### src/rtl/branch_predictor_bimodal_if.sv
// ============================================================================
// Module : branch_predictor_bimodal_if
// Brief  : Fetch lookup and execute training bus of the branch predictor.
// Rev    : 1.0  initial release
// ============================================================================
`default_nettype none

interface branch_predictor_bimodal_if #(
  parameter int SIZE      = 32,
  parameter int HIST_BITS = 6
);
  logic                 fetch_valid_i;
  logic [SIZE-1:0]      fetch_pc_i;
  logic                 stall_i;
  logic                 prediction_valid_o;
  logic                 branch_prediction_o;
  logic [SIZE-1:0]      pc_value_at_prediction_o;
  logic [HIST_BITS-1:0] ghr_snapshot_o;
  logic                 update_prediction_valid_i;
  logic [SIZE-1:0]      update_prediction_pc_i;
  logic                 update_branch_prediction_i;
  logic                 misprediction_i;
  logic [HIST_BITS-1:0] update_ghr_snapshot_i;

  // Driven by fetch/execute.
  modport master (
    output fetch_valid_i, fetch_pc_i, stall_i,
    output update_prediction_valid_i, update_prediction_pc_i,
    output update_branch_prediction_i, misprediction_i, update_ghr_snapshot_i,
    input  prediction_valid_o, branch_prediction_o, pc_value_at_prediction_o,
    input  ghr_snapshot_o
  );

  // The predictor itself.
  modport slave (
    input  fetch_valid_i, fetch_pc_i, stall_i,
    input  update_prediction_valid_i, update_prediction_pc_i,
    input  update_branch_prediction_i, misprediction_i, update_ghr_snapshot_i,
    output prediction_valid_o, branch_prediction_o, pc_value_at_prediction_o,
    output ghr_snapshot_o
  );
endinterface

`default_nettype wire

### src/rtl/branch_predictor_bimodal.sv
// ============================================================================
// Module : branch_predictor_bimodal
// Brief  : 2-bit saturating-counter branch predictor, registered lookup.
//          Define BP_GSHARE_EN to XOR a global history into the index.
// Rev    : 1.0  initial release
// ============================================================================
`default_nettype none

module branch_predictor_bimodal #(
  parameter int SIZE       = 32,
  parameter int INDEX_BITS = 6,
  parameter int HIST_BITS  = 6
) (
  input  wire logic                clk,
  input  wire logic                reset,
  branch_predictor_bimodal_if.slave bp
);

  localparam int ENTRIES = 1 << INDEX_BITS;
  localparam logic [1:0] C_CNT_RESET = 2'b01;

  logic [1:0]            r_table [ENTRIES];
  logic                  r_valid;
  logic                  r_pred;
  logic [SIZE-1:0]       r_pc;
  logic [HIST_BITS-1:0]  r_ghr_snap;

  logic                  w_accept;
  logic                  w_actual;
  logic [INDEX_BITS-1:0] w_lookup_idx;
  logic [INDEX_BITS-1:0] w_upd_idx;
  logic [1:0]            w_lookup_cnt;
  logic [1:0]            w_upd_cnt;
  logic [1:0]            w_upd_next;
  logic                  w_unused;

  assign w_accept = bp.fetch_valid_i & ~bp.stall_i;
  assign w_actual = bp.update_branch_prediction_i ^ bp.misprediction_i;

`ifdef BP_GSHARE_EN
  logic [HIST_BITS-1:0] r_ghr;

  assign w_lookup_idx = bp.fetch_pc_i[INDEX_BITS+1:2] ^ INDEX_BITS'(r_ghr);
  assign w_upd_idx    = bp.update_prediction_pc_i[INDEX_BITS+1:2]
                      ^ INDEX_BITS'(bp.update_ghr_snapshot_i);

  // Misprediction recovery overrides a same-cycle speculative shift.
  always_ff @(posedge clk or negedge reset) begin
    if (!reset) begin
      r_ghr      <= '0;
      r_ghr_snap <= '0;
    end else begin
      if (bp.update_prediction_valid_i && bp.misprediction_i)
        r_ghr <= {bp.update_ghr_snapshot_i[HIST_BITS-2:0], w_actual};
      else if (w_accept)
        r_ghr <= {r_ghr[HIST_BITS-2:0], w_lookup_cnt[1]};
      if (w_accept)
        r_ghr_snap <= r_ghr;
    end
  end

  assign w_unused = ^{bp.update_prediction_pc_i, bp.fetch_pc_i};
`else
  assign w_lookup_idx = bp.fetch_pc_i[INDEX_BITS+1:2];
  assign w_upd_idx    = bp.update_prediction_pc_i[INDEX_BITS+1:2];
  assign r_ghr_snap   = '0;
  assign w_unused     = ^{bp.update_prediction_pc_i, bp.update_ghr_snapshot_i};
`endif

  assign w_lookup_cnt = r_table[w_lookup_idx];
  assign w_upd_cnt    = r_table[w_upd_idx];

  always_comb begin
    w_upd_next = w_upd_cnt;
    if (w_actual) begin
      if (w_upd_cnt != 2'b11) w_upd_next = w_upd_cnt + 2'b01;
    end else begin
      if (w_upd_cnt != 2'b00) w_upd_next = w_upd_cnt - 2'b01;
    end
  end

  // Training ignores stall; a same-index lookup this cycle sees the old value.
  always_ff @(posedge clk or negedge reset) begin
    if (!reset) begin
      for (int i = 0; i < ENTRIES; i++) r_table[i] <= C_CNT_RESET;
    end else if (bp.update_prediction_valid_i) begin
      r_table[w_upd_idx] <= w_upd_next;
    end
  end

  always_ff @(posedge clk or negedge reset) begin
    if (!reset) begin
      r_valid <= 1'b0;
      r_pred  <= 1'b0;
      r_pc    <= '0;
    end else if (!bp.stall_i) begin
      r_valid <= w_accept;
      if (w_accept) begin
        r_pred <= w_lookup_cnt[1];
        r_pc   <= bp.fetch_pc_i;
      end
    end
  end

  assign bp.prediction_valid_o       = r_valid;
  assign bp.branch_prediction_o      = r_pred;
  assign bp.pc_value_at_prediction_o = r_pc;
  assign bp.ghr_snapshot_o           = r_ghr_snap;

endmodule

`default_nettype wire

### src/flat_wrapper.sv
// flat-port wrapper written by rule: the top's interface ports become plain ports
module branch_predictor_bimodal_flat 
#(
  parameter int SIZE       = 32,
  parameter int INDEX_BITS = 6,
  parameter int HIST_BITS  = 6
)
  (clk, reset, bp_fetch_valid_i, bp_fetch_pc_i, bp_stall_i, bp_update_prediction_valid_i, bp_update_prediction_pc_i, bp_update_branch_prediction_i, bp_misprediction_i, bp_update_ghr_snapshot_i, bp_prediction_valid_o, bp_branch_prediction_o, bp_pc_value_at_prediction_o, bp_ghr_snapshot_o);
  branch_predictor_bimodal_if #(.SIZE(SIZE), .HIST_BITS(HIST_BITS)) bp_i ();
  input  wire logic clk;
  input  wire logic reset;
  input wire logic [$bits(bp_i.fetch_valid_i)-1:0] bp_fetch_valid_i;
  input wire logic [$bits(bp_i.fetch_pc_i)-1:0] bp_fetch_pc_i;
  input wire logic [$bits(bp_i.stall_i)-1:0] bp_stall_i;
  input wire logic [$bits(bp_i.update_prediction_valid_i)-1:0] bp_update_prediction_valid_i;
  input wire logic [$bits(bp_i.update_prediction_pc_i)-1:0] bp_update_prediction_pc_i;
  input wire logic [$bits(bp_i.update_branch_prediction_i)-1:0] bp_update_branch_prediction_i;
  input wire logic [$bits(bp_i.misprediction_i)-1:0] bp_misprediction_i;
  input wire logic [$bits(bp_i.update_ghr_snapshot_i)-1:0] bp_update_ghr_snapshot_i;
  output wire logic [$bits(bp_i.prediction_valid_o)-1:0] bp_prediction_valid_o;
  output wire logic [$bits(bp_i.branch_prediction_o)-1:0] bp_branch_prediction_o;
  output wire logic [$bits(bp_i.pc_value_at_prediction_o)-1:0] bp_pc_value_at_prediction_o;
  output wire logic [$bits(bp_i.ghr_snapshot_o)-1:0] bp_ghr_snapshot_o;
  assign bp_i.fetch_valid_i = bp_fetch_valid_i;
  assign bp_i.fetch_pc_i = bp_fetch_pc_i;
  assign bp_i.stall_i = bp_stall_i;
  assign bp_i.update_prediction_valid_i = bp_update_prediction_valid_i;
  assign bp_i.update_prediction_pc_i = bp_update_prediction_pc_i;
  assign bp_i.update_branch_prediction_i = bp_update_branch_prediction_i;
  assign bp_i.misprediction_i = bp_misprediction_i;
  assign bp_i.update_ghr_snapshot_i = bp_update_ghr_snapshot_i;
  assign bp_prediction_valid_o = bp_i.prediction_valid_o;
  assign bp_branch_prediction_o = bp_i.branch_prediction_o;
  assign bp_pc_value_at_prediction_o = bp_i.pc_value_at_prediction_o;
  assign bp_ghr_snapshot_o = bp_i.ghr_snapshot_o;
  branch_predictor_bimodal #(.SIZE(SIZE), .INDEX_BITS(INDEX_BITS), .HIST_BITS(HIST_BITS)) u_core (.clk(clk), .reset(reset), .bp(bp_i));
endmodule
### config.mk
export PLATFORM = ihp-sg13g2
export DESIGN_NAME = branch_predictor_bimodal_flat
export DESIGN_NICKNAME = d
export VERILOG_FILES = /design/src/rtl/branch_predictor_bimodal_if.sv /design/src/rtl/branch_predictor_bimodal.sv /design/src/flat_wrapper.sv
export SDC_FILE = /design/constraint.sdc
export NUM_CORES = 1
export LEC_CHECK = 0
export BUFFER_PORTS_ARGS = -buffer_cell sg13g2_buf_2
export CORE_ASPECT_RATIO = 0.6
export CORE_MARGIN = 20
export CORE_UTILIZATION = 35
export CTS_CLUSTER_DIAMETER = 200
export DETAILED_ROUTE_END_ITERATION = 6
export PLACE_DENSITY_LB_ADDON = 0.15
export SLEW_MARGIN = 20
export SYNTH_ARGS = -nofsm -noshare
export SYNTH_HDL_FRONTEND = slang
export SYNTH_SLANG_ARGS = --single-unit
### constraint.sdc
create_clock -name clk -period 4.6 [get_ports clk]
set_input_delay 0.69 -clock clk [delete_from_list [all_inputs] [get_ports clk]]
set_output_delay 0.69 -clock clk [all_outputs]
set_load 0.05 [all_outputs]
==> results.toml, run 1 <==
[status]
outcome = "complete, but fails checks"
violations = "max-fanout violations"

[layout]
area_growth_pct = 13.86
drive_above_1_share_pct = 12.52
finalNetCount = 1155
design_area_um2 = 18880
final_cell_mix = "162 x dfrbpq_1, 143 x a22oi_1, 133 x inv_1"
diodes = 0
final_common_cell = "dfrbpq_1"

[clock_network]
cts.clk_slew.worst_paths_ns = 0.02
cts-root-buf = "buf_16"
cts_htree_levels = 5
insertion_delay_ns = 0.29
cts_tree = "done"
clock_sinks = 162
clockBufferDepth = 3
numCtsBuffers = 49
holdBufCountCts = 0
postCtsResizedCells = 0
cts_setup_buffers = 0

[worst_setup_path]
cp_max_fo = 8
reg2reg_slack_ns = 2.20
cp.required_ns = 4.75
path_cells = "buf_2 -> buf_1 -> mux4_1 -> mux2_1 -> nor2_1 -> or4_1 -> a221oi_1 -> nand2_2 -> o21ai_1 -> buf_1 -> buf_1 -> a22oi_1"
worstRegToRegCells = 10
critPathArrivalTime_ns = 3.40
crit_path_end_kind = "flip-flop"
cpMostUsedCell = "buf_1"
max_stage_delay_ns = 0.46
crit_type = "primary input to flip-flop"
critPathLaunchType = "primary input"
timing.rr.start = "u_core.r_table[100]$_DFFE_PN1P_"
slowest_stage = "o21ai_1"
regToRegEndpoint = "u_core.r_table[12]$_DFFE_PN1P_"

[synth]
synth_comb_area_leader = "compound AO/OA/AOI/OAI gates"
syn-instance-count = 919
synth_ff_type = "dfrbpq_1"
yosys_warnings = 1
syn_area_per_cell_um2 = 18.04
yosysUniqueCellTypes = 35
ys_ff_latch = 162
synth_mux_area_share_pct = 13.26
yosys.area_share.simple_pct = 9.864
synth_compound_area_share_pct = 15.84
ys_seq_area_share_pct = 47.89
syn_area_um2 = 16580
synth_xor_area_share_pct = 0.08758

[timing]
final.setup.tns_ns = 0
drv_fanout = 1
rsz0062_at_grt = "no"
setup_violations = 0
period_share_pct = 70.58
slew_headroom_pct = 64.40
fin_skew_ns = 0.007230
finalHoldViolCount = 0
fmax_mhz = 308.0
fin_crit_ns = 3.246
slew_violations = 0
worst-slew-pin-transition_ns = 0.8926

[flow_run]
drv_cap = 0

[detailed_routing]
drcViolationCount = 0
vias_per_cell = 6.632
post_drt_wl_per_cell_um = 36.17
final_antenna_net_count = 0
wirelength_um = 38990
drt-pass1-iter-count = 4
first_iter_violations = 265
num_vias = 7149

[place]
place_congestion = 0.4710
portBuffers = 78
place_area_um2 = 16640
dp_hpwl_um = 29520

[die]
core-area_um2 = 45640
ios = 117
die_h_um = 208.6
dieArea_um2 = 66950
die_x_um = 321.0
taps = 0
initial_utilization_pct = 36.32
rows = 43

[pwr]
power.density_nw_per_um2 = 264.3
ir_worst_vdd_uv = 7305
p_leak_nw = 1809
swShare_pct = 21.05
p_switching_w = 0.001050
intPower_w = 0.003936
clkPwrFrac_pct = 42.3
power_w = 0.004988
power_frac_comb_pct = 12.8
seqPwrFrac_pct = 44.8

[grt]
first_global_vias = 7854
grt_overflow = 0
grt_max_degree = 17
antenna_found_initial = 0
grtUsageTotal_pct = 7.617
grt_pass1_wl_um = 57380

[min_path]
min_path_type = "flip-flop to flip-flop"
whs_path_depth = 2
worstHoldStart = "u_core.r_table[62]$_DFFE_PN1P_"
whs_endpoint = "u_core.r_table[62]$_DFFE_PN1P_"
-- registers in the layout, summed over array words and instances, names as in the netlist --
name / count
u_core.bp.branch_prediction_o: 1
u_core.bp.pc_value_at_prediction_o: 32
u_core.bp.prediction_valid_o: 1
u_core.r_table: 128
-- cells in the mapped netlist, types with 2 or more instances --
library cell  instances  area share, %
nor2_1               85            3.7
mux4_1               31            7.1
nor2_2                2           0.13
o21ai_1              15           0.82
a22oi_1             143            9.4
buf_8                13            1.9
buf_1                18           0.79
buf_2                18           0.99
and2_1                8           0.44
nand2_1              75            3.3
or2_1                 5           0.27
inv_1               131            4.3
nand2b_1              8           0.44
nand3b_1              2           0.15
and3_1                2           0.15
a21oi_1              71            3.9
a21o_1                6           0.46
dfrbpq_1            162             48
a221oi_1             14            1.2
buf_16               13            3.6
nand3_1               3           0.16
mux2_1               56            6.1
buf_4                17            1.5
nor3_1                6           0.33
nor2b_1               5           0.27
-- worst max path at each step --
stage	slack [ns]	endpoint	start	cells after the start
global route	1.08	u_core.r_table[50]$_DFFE_PN1P_	bp_update_prediction_pc_i[3]	12
finish	1.35	u_core.r_table[12]$_DFFE_PN1P_	bp_update_prediction_pc_i[3]	12
floorplan	2.54	u_core.r_table[0]$_DFFE_PN1P_	bp_update_prediction_pc_i[4]	13
CTS	1.29	u_core.r_table[58]$_DFFE_PN1P_	bp_update_prediction_pc_i[3]	12
detailed placement	0.97	u_core.r_table[12]$_DFFE_PN1P_	bp_update_prediction_pc_i[3]	12
global placement	1.01	u_core.r_table[12]$_DFFE_PN1P_	bp_update_prediction_pc_i[3]	12
-- kinds of logic after synthesis --
kind of cell | after synthesis
AOI/OAI and AO/OA | 250
buffers and inverters | 211
and+or+nand+nor | 207
DFF | 162
muxes | 87
xor gates and xnor gates | 1
other | 1
-- worst max-delay path: cells and delay by family --
kind | cells | cell delay, ns
AO/OA/AOI/OAI | 3 | 0.74
buffers and inverters | 4 | 1.03
multiplexers | 2 | 0.42
AND/OR/NAND/NOR | 3 | 0.51
-- stage by stage --
step / instances / util, % / worst slack (ns) / hold WS (ns)
2_1_floorplan: 924 / - / 2.542 / 0.2737
3_3_place_gp: 1027 / 36.46 / 1.007 / 0.2870
3_5_place_dp: 1027 / 36.46 / 0.9659 / 0.2902
4_1_cts: 1078 / 41.36 / 1.285 / 0.2975
5_1_grt: 1078 / 41.36 / 1.081 / 0.3110
6_report: 1078 / 41.36 / 1.354 / 0.2960
-- per-layer routing --
metal / GRT usage [%] / up-vias / wire, um
Metal3: 15.22 / 99 / 20680
Metal4: 0.01972 / 4 / 702
Metal5: 0 / - / 45
Metal2: 15.12 / 3374 / 17560
Metal1: - / 3672 / -
-- cell type report --
type / count / area (um^2)
fill: 2742 / 26770
sequential: 162 / 7936
multi-input combinational: 545 / 6477
clock buffer: 49 / 2223
timing repair buffer: 182 / 1464
inverter: 132 / 720.3
tie: 6 / 43.55
clock inverter: 2 / 10.89
-- power groups by stage --
stage / clock network [W] / logic (W) / registers [W]
after floorplan: 0 / 0.000442 / 0.00228
after global placement: 0 / 0.000638 / 0.00225
after detailed placement: 0 / 0.000640 / 0.00225
after CTS: 0.00212 / 0.000642 / 0.00224
after global routing: 0.00218 / 0.000701 / 0.00226
final: 0.00211 / 0.000640 / 0.00224
Power figures use the tool's default switching activity.
==> run 2, diff against run 1 <==
==> constraint.sdc (replaced) <==
create_clock -name clk -period 2.8 [get_ports clk]
set_input_delay 0.42 -clock clk [delete_from_list [all_inputs] [get_ports clk]]
set_output_delay 0.42 -clock clk [all_outputs]
set_load 0.05 [all_outputs]
==> run 2 against run 1 <==
The run still ends with max-fanout violations unresolved. Critical endpoint is now u_core.r_table[81]$_DFFE_PN0P_. Sequential power increased by 64%. Sequential cell count unchanged. Die area unchanged. Hold slack improved by 0.0021 ns. Design area increased by 1.8%. Largest cell class unchanged. Count of clock-buffer cells in the layout unchanged.
==> results.toml, run 2 (synthesis gave the netlist of run 1 again) <==
[status]
outcome = "complete, but fails checks"
violations = "max-fanout violations"

[die]
rows = 43
initial_utilization_pct = 36.32
die_x_um = 321.0
core-area_um2 = 45640
die_h_um = 208.6
ios = 117
dieArea_um2 = 66950
taps = 0

[pwr]
ir_worst_vdd_uv = 5541
power.density_nw_per_um2 = 427.9
clkPwrFrac_pct = 42.2
swShare_pct = 21.05
power_w = 0.008224
p_switching_w = 0.001731
intPower_w = 0.006491
p_leak_nw = 1791
power_frac_comb_pct = 13.2
seqPwrFrac_pct = 44.6

[clock_network]
cts_tree = "done"
clockBufferDepth = 3
numCtsBuffers = 49
cts-root-buf = "buf_16"
postCtsResizedCells = 0
clock_sinks = 162
insertion_delay_ns = 0.30
cts_htree_levels = 5
cts.clk_slew.worst_paths_ns = 0.02
holdBufCountCts = 0
cts_setup_buffers = 0

[place]
place_congestion = 0.4727
dp_cells = 1059
place_area_um2 = 16990
portBuffers = 78
dp_hpwl_um = 30310

[timing]
final.setup.tns_ns = 0
rsz0062_at_grt = "no"
period_share_pct = 82.41
slew_violations = 0
drv_fanout = 1
fmax_mhz = 433.4
setup_violations = 0
finalHoldViolCount = 0
fin_skew_ns = 0.01383
worst-slew-pin-transition_ns = 0.5736
slew_headroom_pct = 77.13
fin_crit_ns = 2.308

[worst_setup_path]
path_cells = "buf_2 -> buf_4 -> buf_1 -> nor2b_1 -> a22oi_1 -> nor2_1 -> or2_1 -> a221oi_1 -> and2_1 -> a21o_1 -> buf_4 -> buf_2 -> buf_1 -> a22oi_1"
max_stage_delay_ns = 0.27
cp.required_ns = 2.96
critPathArrivalTime_ns = 2.47
cp_max_fo = 8
reg2reg_slack_ns = 0.87
critPathLaunchType = "primary input"
crit_type = "primary input to flip-flop"
crit_path_end_kind = "flip-flop"
slowest_stage = "and2_1"

[detailed_routing]
drt-pass1-iter-count = 4
drcViolationCount = 0
first_iter_violations = 269
num_vias = 7217
vias_per_cell = 6.502
final_antenna_net_count = 0
post_drt_wl_per_cell_um = 35.06
wirelength_um = 38920

[layout]
finalNetCount = 1187
largest_register = "u_core.r_table"
final_common_cell = "dfrbpq_1"
largest_reg_flops = 128
design_area_um2 = 19220
final_cell_mix = "162 x dfrbpq_1, 143 x a22oi_1, 133 x inv_1"
drive_above_1_share_pct = 14.95
diodes = 0
fin_cells = 1110
area_growth_pct = 15.93

[grt]
grtUsageTotal_pct = 7.662
first_global_vias = 7851
grt_pass1_wl_um = 57230
antenna_found_initial = 0
grt_overflow = 0
grt_max_degree = 17

[flow_run]
drv_cap = 0

[min_path]
min_path_type = "flip-flop to flip-flop"
## run 2: cell count changes in the layout (fill, tap and decap cells not counted)
cell   delta
buf_8     +2
buf_2    +24
buf_4     +5
buf_1     +1
## run 2: routing by layer
metal | wire length (um) | GRT usage [%] | up-vias
Metal3 | 20670 | 15.13 | 53
Metal1 | - | - | 3735
Metal5 | 76 | 0 | -
Metal2 | 17860 | 15.46 | 3427
Metal4 | 312 | 0 | 2
## run 2: through the flow
stage                     util, %  setup slack [ns]  hold WS [ns]
after CTS                   42.11            0.5362        0.2834
after global placement      37.19            0.3073        0.2911
after detailed placement    37.22            0.2135        0.2897
final                       42.11            0.4924        0.2981
after global routing        42.11            0.3500        0.2883
after floorplan                 -             1.012        0.2737
## run 2: final cells by class
| class | count | area [um^2] |
|---|---|---|
| Timing Repair Buffer | 214 | 1809 |
| Multi-Input combinational cell | 545 | 6477 |
| Fill cell | 2736 | 26420 |
| Clock buffer | 49 | 2223 |
| Tie cell | 6 | 43.55 |
| Clock inverter | 2 | 10.89 |
| Inverter | 132 | 720.3 |
| Sequential cell | 162 | 7936 |
## run 2: worst max-delay path, delay by kind of cell
family                 cells  cell delay, ns
buffers and inverters      6            0.88
AOI/OAI and AO/OA          4            0.59
and+or+nand+nor            4            0.55
## run 2: worst paths after layout
| check | startpoint | to | depth (start not counted) |
|---|---|---|---|
| setup / recovery | bp_update_prediction_pc_i[3] | u_core.r_table[81]$_DFFE_PN0P_ | 14 |
| hold / removal | u_core.r_table[56]$_DFFE_PN1P_ | u_core.r_table[56]$_DFFE_PN1P_ | 2 |
| setup reg to reg | u_core.r_table[1]$_DFFE_PN0P_ | u_core.r_table[81]$_DFFE_PN0P_ | 11 |
| hold reg to reg | u_core.r_table[56]$_DFFE_PN1P_ | u_core.r_table[56]$_DFFE_PN1P_ | 2 |
| max in group asynchronous | reset | u_core.r_table[101]$_DFFE_PN0P_ | 4 |
| min in group asynchronous | reset | u_core.bp.pc_value_at_prediction_o[17]$_DFFE_PN0P_ | 2 |
## run 2: power groups by stage
stage	sequential, W	combinational (W)	clock, W
final	0.00367	0.00108	0.00347
after global routing	0.00370	0.00118	0.00360
after CTS	0.00367	0.00109	0.00350
after detailed placement	0.00369	0.00108	0
after global placement	0.00369	0.00108	0
after floorplan	0.00375	0.000725	0
==> run 3, diff against run 2 <==
==> constraint.sdc (replaced) <==
create_clock -name clk -period 2 [get_ports clk]
set_input_delay 0.3 -clock clk [delete_from_list [all_inputs] [get_ports clk]]
set_output_delay 0.3 -clock clk [all_outputs]
set_load 0.05 [all_outputs]
==> run 3 against run 2 <==
The flow still finishes with violations (max-fanout violations). Wire length rose by 3.3%. Count of clock-buffer cells in the layout is the same. Combinational power grew 61%. Clock power increased by 40%. Core utilization is 2.5 points higher. Final cell count increased by 5.6%. Power up 43%. Global-route usage grew 0.28 points. Sequential cell count unchanged. Worst setup slack got worse by 0.43 ns. Sequential share of layout area decreased by 2.3 points. Largest cell class unchanged. Largest power group unchanged.
==> results.toml, run 3 (synthesis gave the netlist of run 1 again) <==
[layout]
multiInputGateArea_um2 = 6481
design_area_um2 = 20370
area_growth_pct = 22.89
diodes = 0
final_cell_mix = "162 x dfrbpq_1, 143 x a22oi_1, 133 x inv_1"
final_common_cell = "dfrbpq_1"
fillCellCount = 2706
largest_register = "u_core.r_table"
largest_reg_flops = 128
area.sequential_um2 = 7936
finalNetCount = 1249
drive_above_1_share_pct = 18.86
final_core_util_pct = 44.64

[die]
core-area_um2 = 45640
taps = 0
die_h_um = 208.6
initial_utilization_pct = 36.32
dieArea_um2 = 66950
rows = 43
die_x_um = 321.0
ios = 117

[pwr]
p_leak_nw = 1738
power_w = 0.01173
power.density_nw_per_um2 = 575.9
ir_worst_vdd_uv = 9705

[grt]
grt_max_degree = 17
use_metal2_pct = 15.51
antenna_found_initial = 0
gr-usage-metal4_pct = 0
first_global_vias = 8067
busiest_layer = "Metal3"
gr-usage-metal3_pct = 16.08
grt_overflow = 0
grt_pass1_wl_um = 58980
grtUsageTotal_pct = 7.944

[place]
dp_hpwl_um = 31520
portBuffers = 78
place_area_um2 = 18090
place_congestion = 0.4599

[clock_network]
cts_htree_levels = 5
cts_tree = "done"
cts-root-buf = "buf_16"
clock_sinks = 162
insertion_delay_ns = 0.30
clockBufferDepth = 3
cts.clk_slew.worst_paths_ns = 0.02
numCtsBuffers = 49

[timing]
period_share_pct = 96.85
fin_skew_ns = 0.006983
fmax_mhz = 516.2
slew_headroom_pct = 85.48
drv_fanout = 1
finalHoldViolCount = 0
hold_slack_ns = 0.1975
rsz0062_at_grt = "no"
slew_violations = 0
final.setup.tns_ns = 0
worst-slew-pin-transition_ns = 0.3642
fin_crit_ns = 1.937
setup_violations = 0

[detailed_routing]
post_drt_wl_per_cell_um = 34.31
drt-pass1-iter-count = 4
wirelength_um = 40210
vias_per_cell = 6.357
first_iter_violations = 317
final_antenna_net_count = 0
drcViolationCount = 0
num_vias = 7450

[worst_setup_path]
crit_path_end_kind = "flip-flop"
critPathLaunchType = "primary input"
crit_type = "primary input to flip-flop"
cp_max_fo = 8
critPathArrivalTime_ns = 2.10
cp.required_ns = 2.16

[flow_run]
drv_cap = 0

[min_path]
min_path_type = "primary input to flip-flop"

[status]
violations = "max-fanout violations"
outcome = "complete, but fails checks"
==> run 3: cell count changes in the layout (fill, tap and decap cells not counted), sizes merged <==
cell,before,now
buf,263,325
==> run 3: power breakdown <==
| group | total, W | internal (W) | switching [W] |
|---|---|---|---|
| combinational | 0.00174 | 0.000794 | 0.000945 |
| sequential | 0.00515 | 0.00493 | 0.000220 |
| clock | 0.00485 | 0.00355 | 0.00130 |
==> run 3: area by class of cell <==
cell class / instances / area share, %
inverter: 132 / 3.536
clock inverter: 2 / 0.05344
clock buffer: 49 / 10.91
sequential: 162 / 38.96
timing repair buffer: 276 / 14.52
multi-input combinational: 545 / 31.81
tie: 6 / 0.2138
==> run 3: metal layers <==
| metal | wire [um] | vias to the layer above |
|---|---|---|
| Metal2 | 18170 | 3493 |
| Metal1 | - | 3873 |
| Metal4 | 377 | 0 |
| Metal3 | 21660 | 84 |
| Metal5 | 0 | - |
==> run 3: final timing paths <==
check / startpoint / end / slack, ns / depth (start not counted)
min in group asynchronous: reset / u_core.r_table[53]$_DFFE_PN0P_ / 0.50 / 2
setup reg to reg: u_core.r_table[33]$_DFFE_PN0P_ / u_core.r_table[68]$_DFFE_PN1P_ / 0.18 / 13
hold / removal: bp_fetch_pc_i[11] / u_core.bp.pc_value_at_prediction_o[11]$_DFFE_PN0P_ / 0.20 / 2
max in group asynchronous: reset / u_core.r_table[41]$_DFFE_PN0P_ / 1.13 / 4
setup / recovery: bp_update_prediction_pc_i[3] / u_core.r_table[68]$_DFFE_PN1P_ / 0.06 / 16
hold reg to reg: u_core.r_table[100]$_DFFE_PN1P_ / u_core.r_table[100]$_DFFE_PN1P_ / 0.30 / 2
==> run 3: timing repair <==
item | in CTS | in global routing
hold buffers | 0 | 0
resized for setup | 1 | 4
setup endpoints to repair | 7 | 79
setup buffers | 0 | 4
hold endpoints to repair | 0 | 0
pin swaps | 0 | 4
==> run 3: metrics by stage <==
stage / instances / setup WS (ns)
after CTS: 1168 / 0.05500
final: 1172 / 0.06294
after global routing: 1172 / 0.004560
after global placement: 1115 / -0.2220
after detailed placement: 1117 / -0.3584
after floorplan: 924 / 0.3317
==> run 3: worst max-delay path, cell delays in order <==
cell and delay (ns):
buf_2 0.13, buf_8 0.12, inv_2 0.05, buf_1 0.10, mux4_1 0.13, o21ai_1 0.07, buf_2 0.10, a21o_1 0.12
nor4_2 0.20, and2_2 0.19, buf_2 0.11, buf_8 0.09, buf_8 0.07, buf_2 0.13, a21oi_1 0.09, a22oi_1 0.09
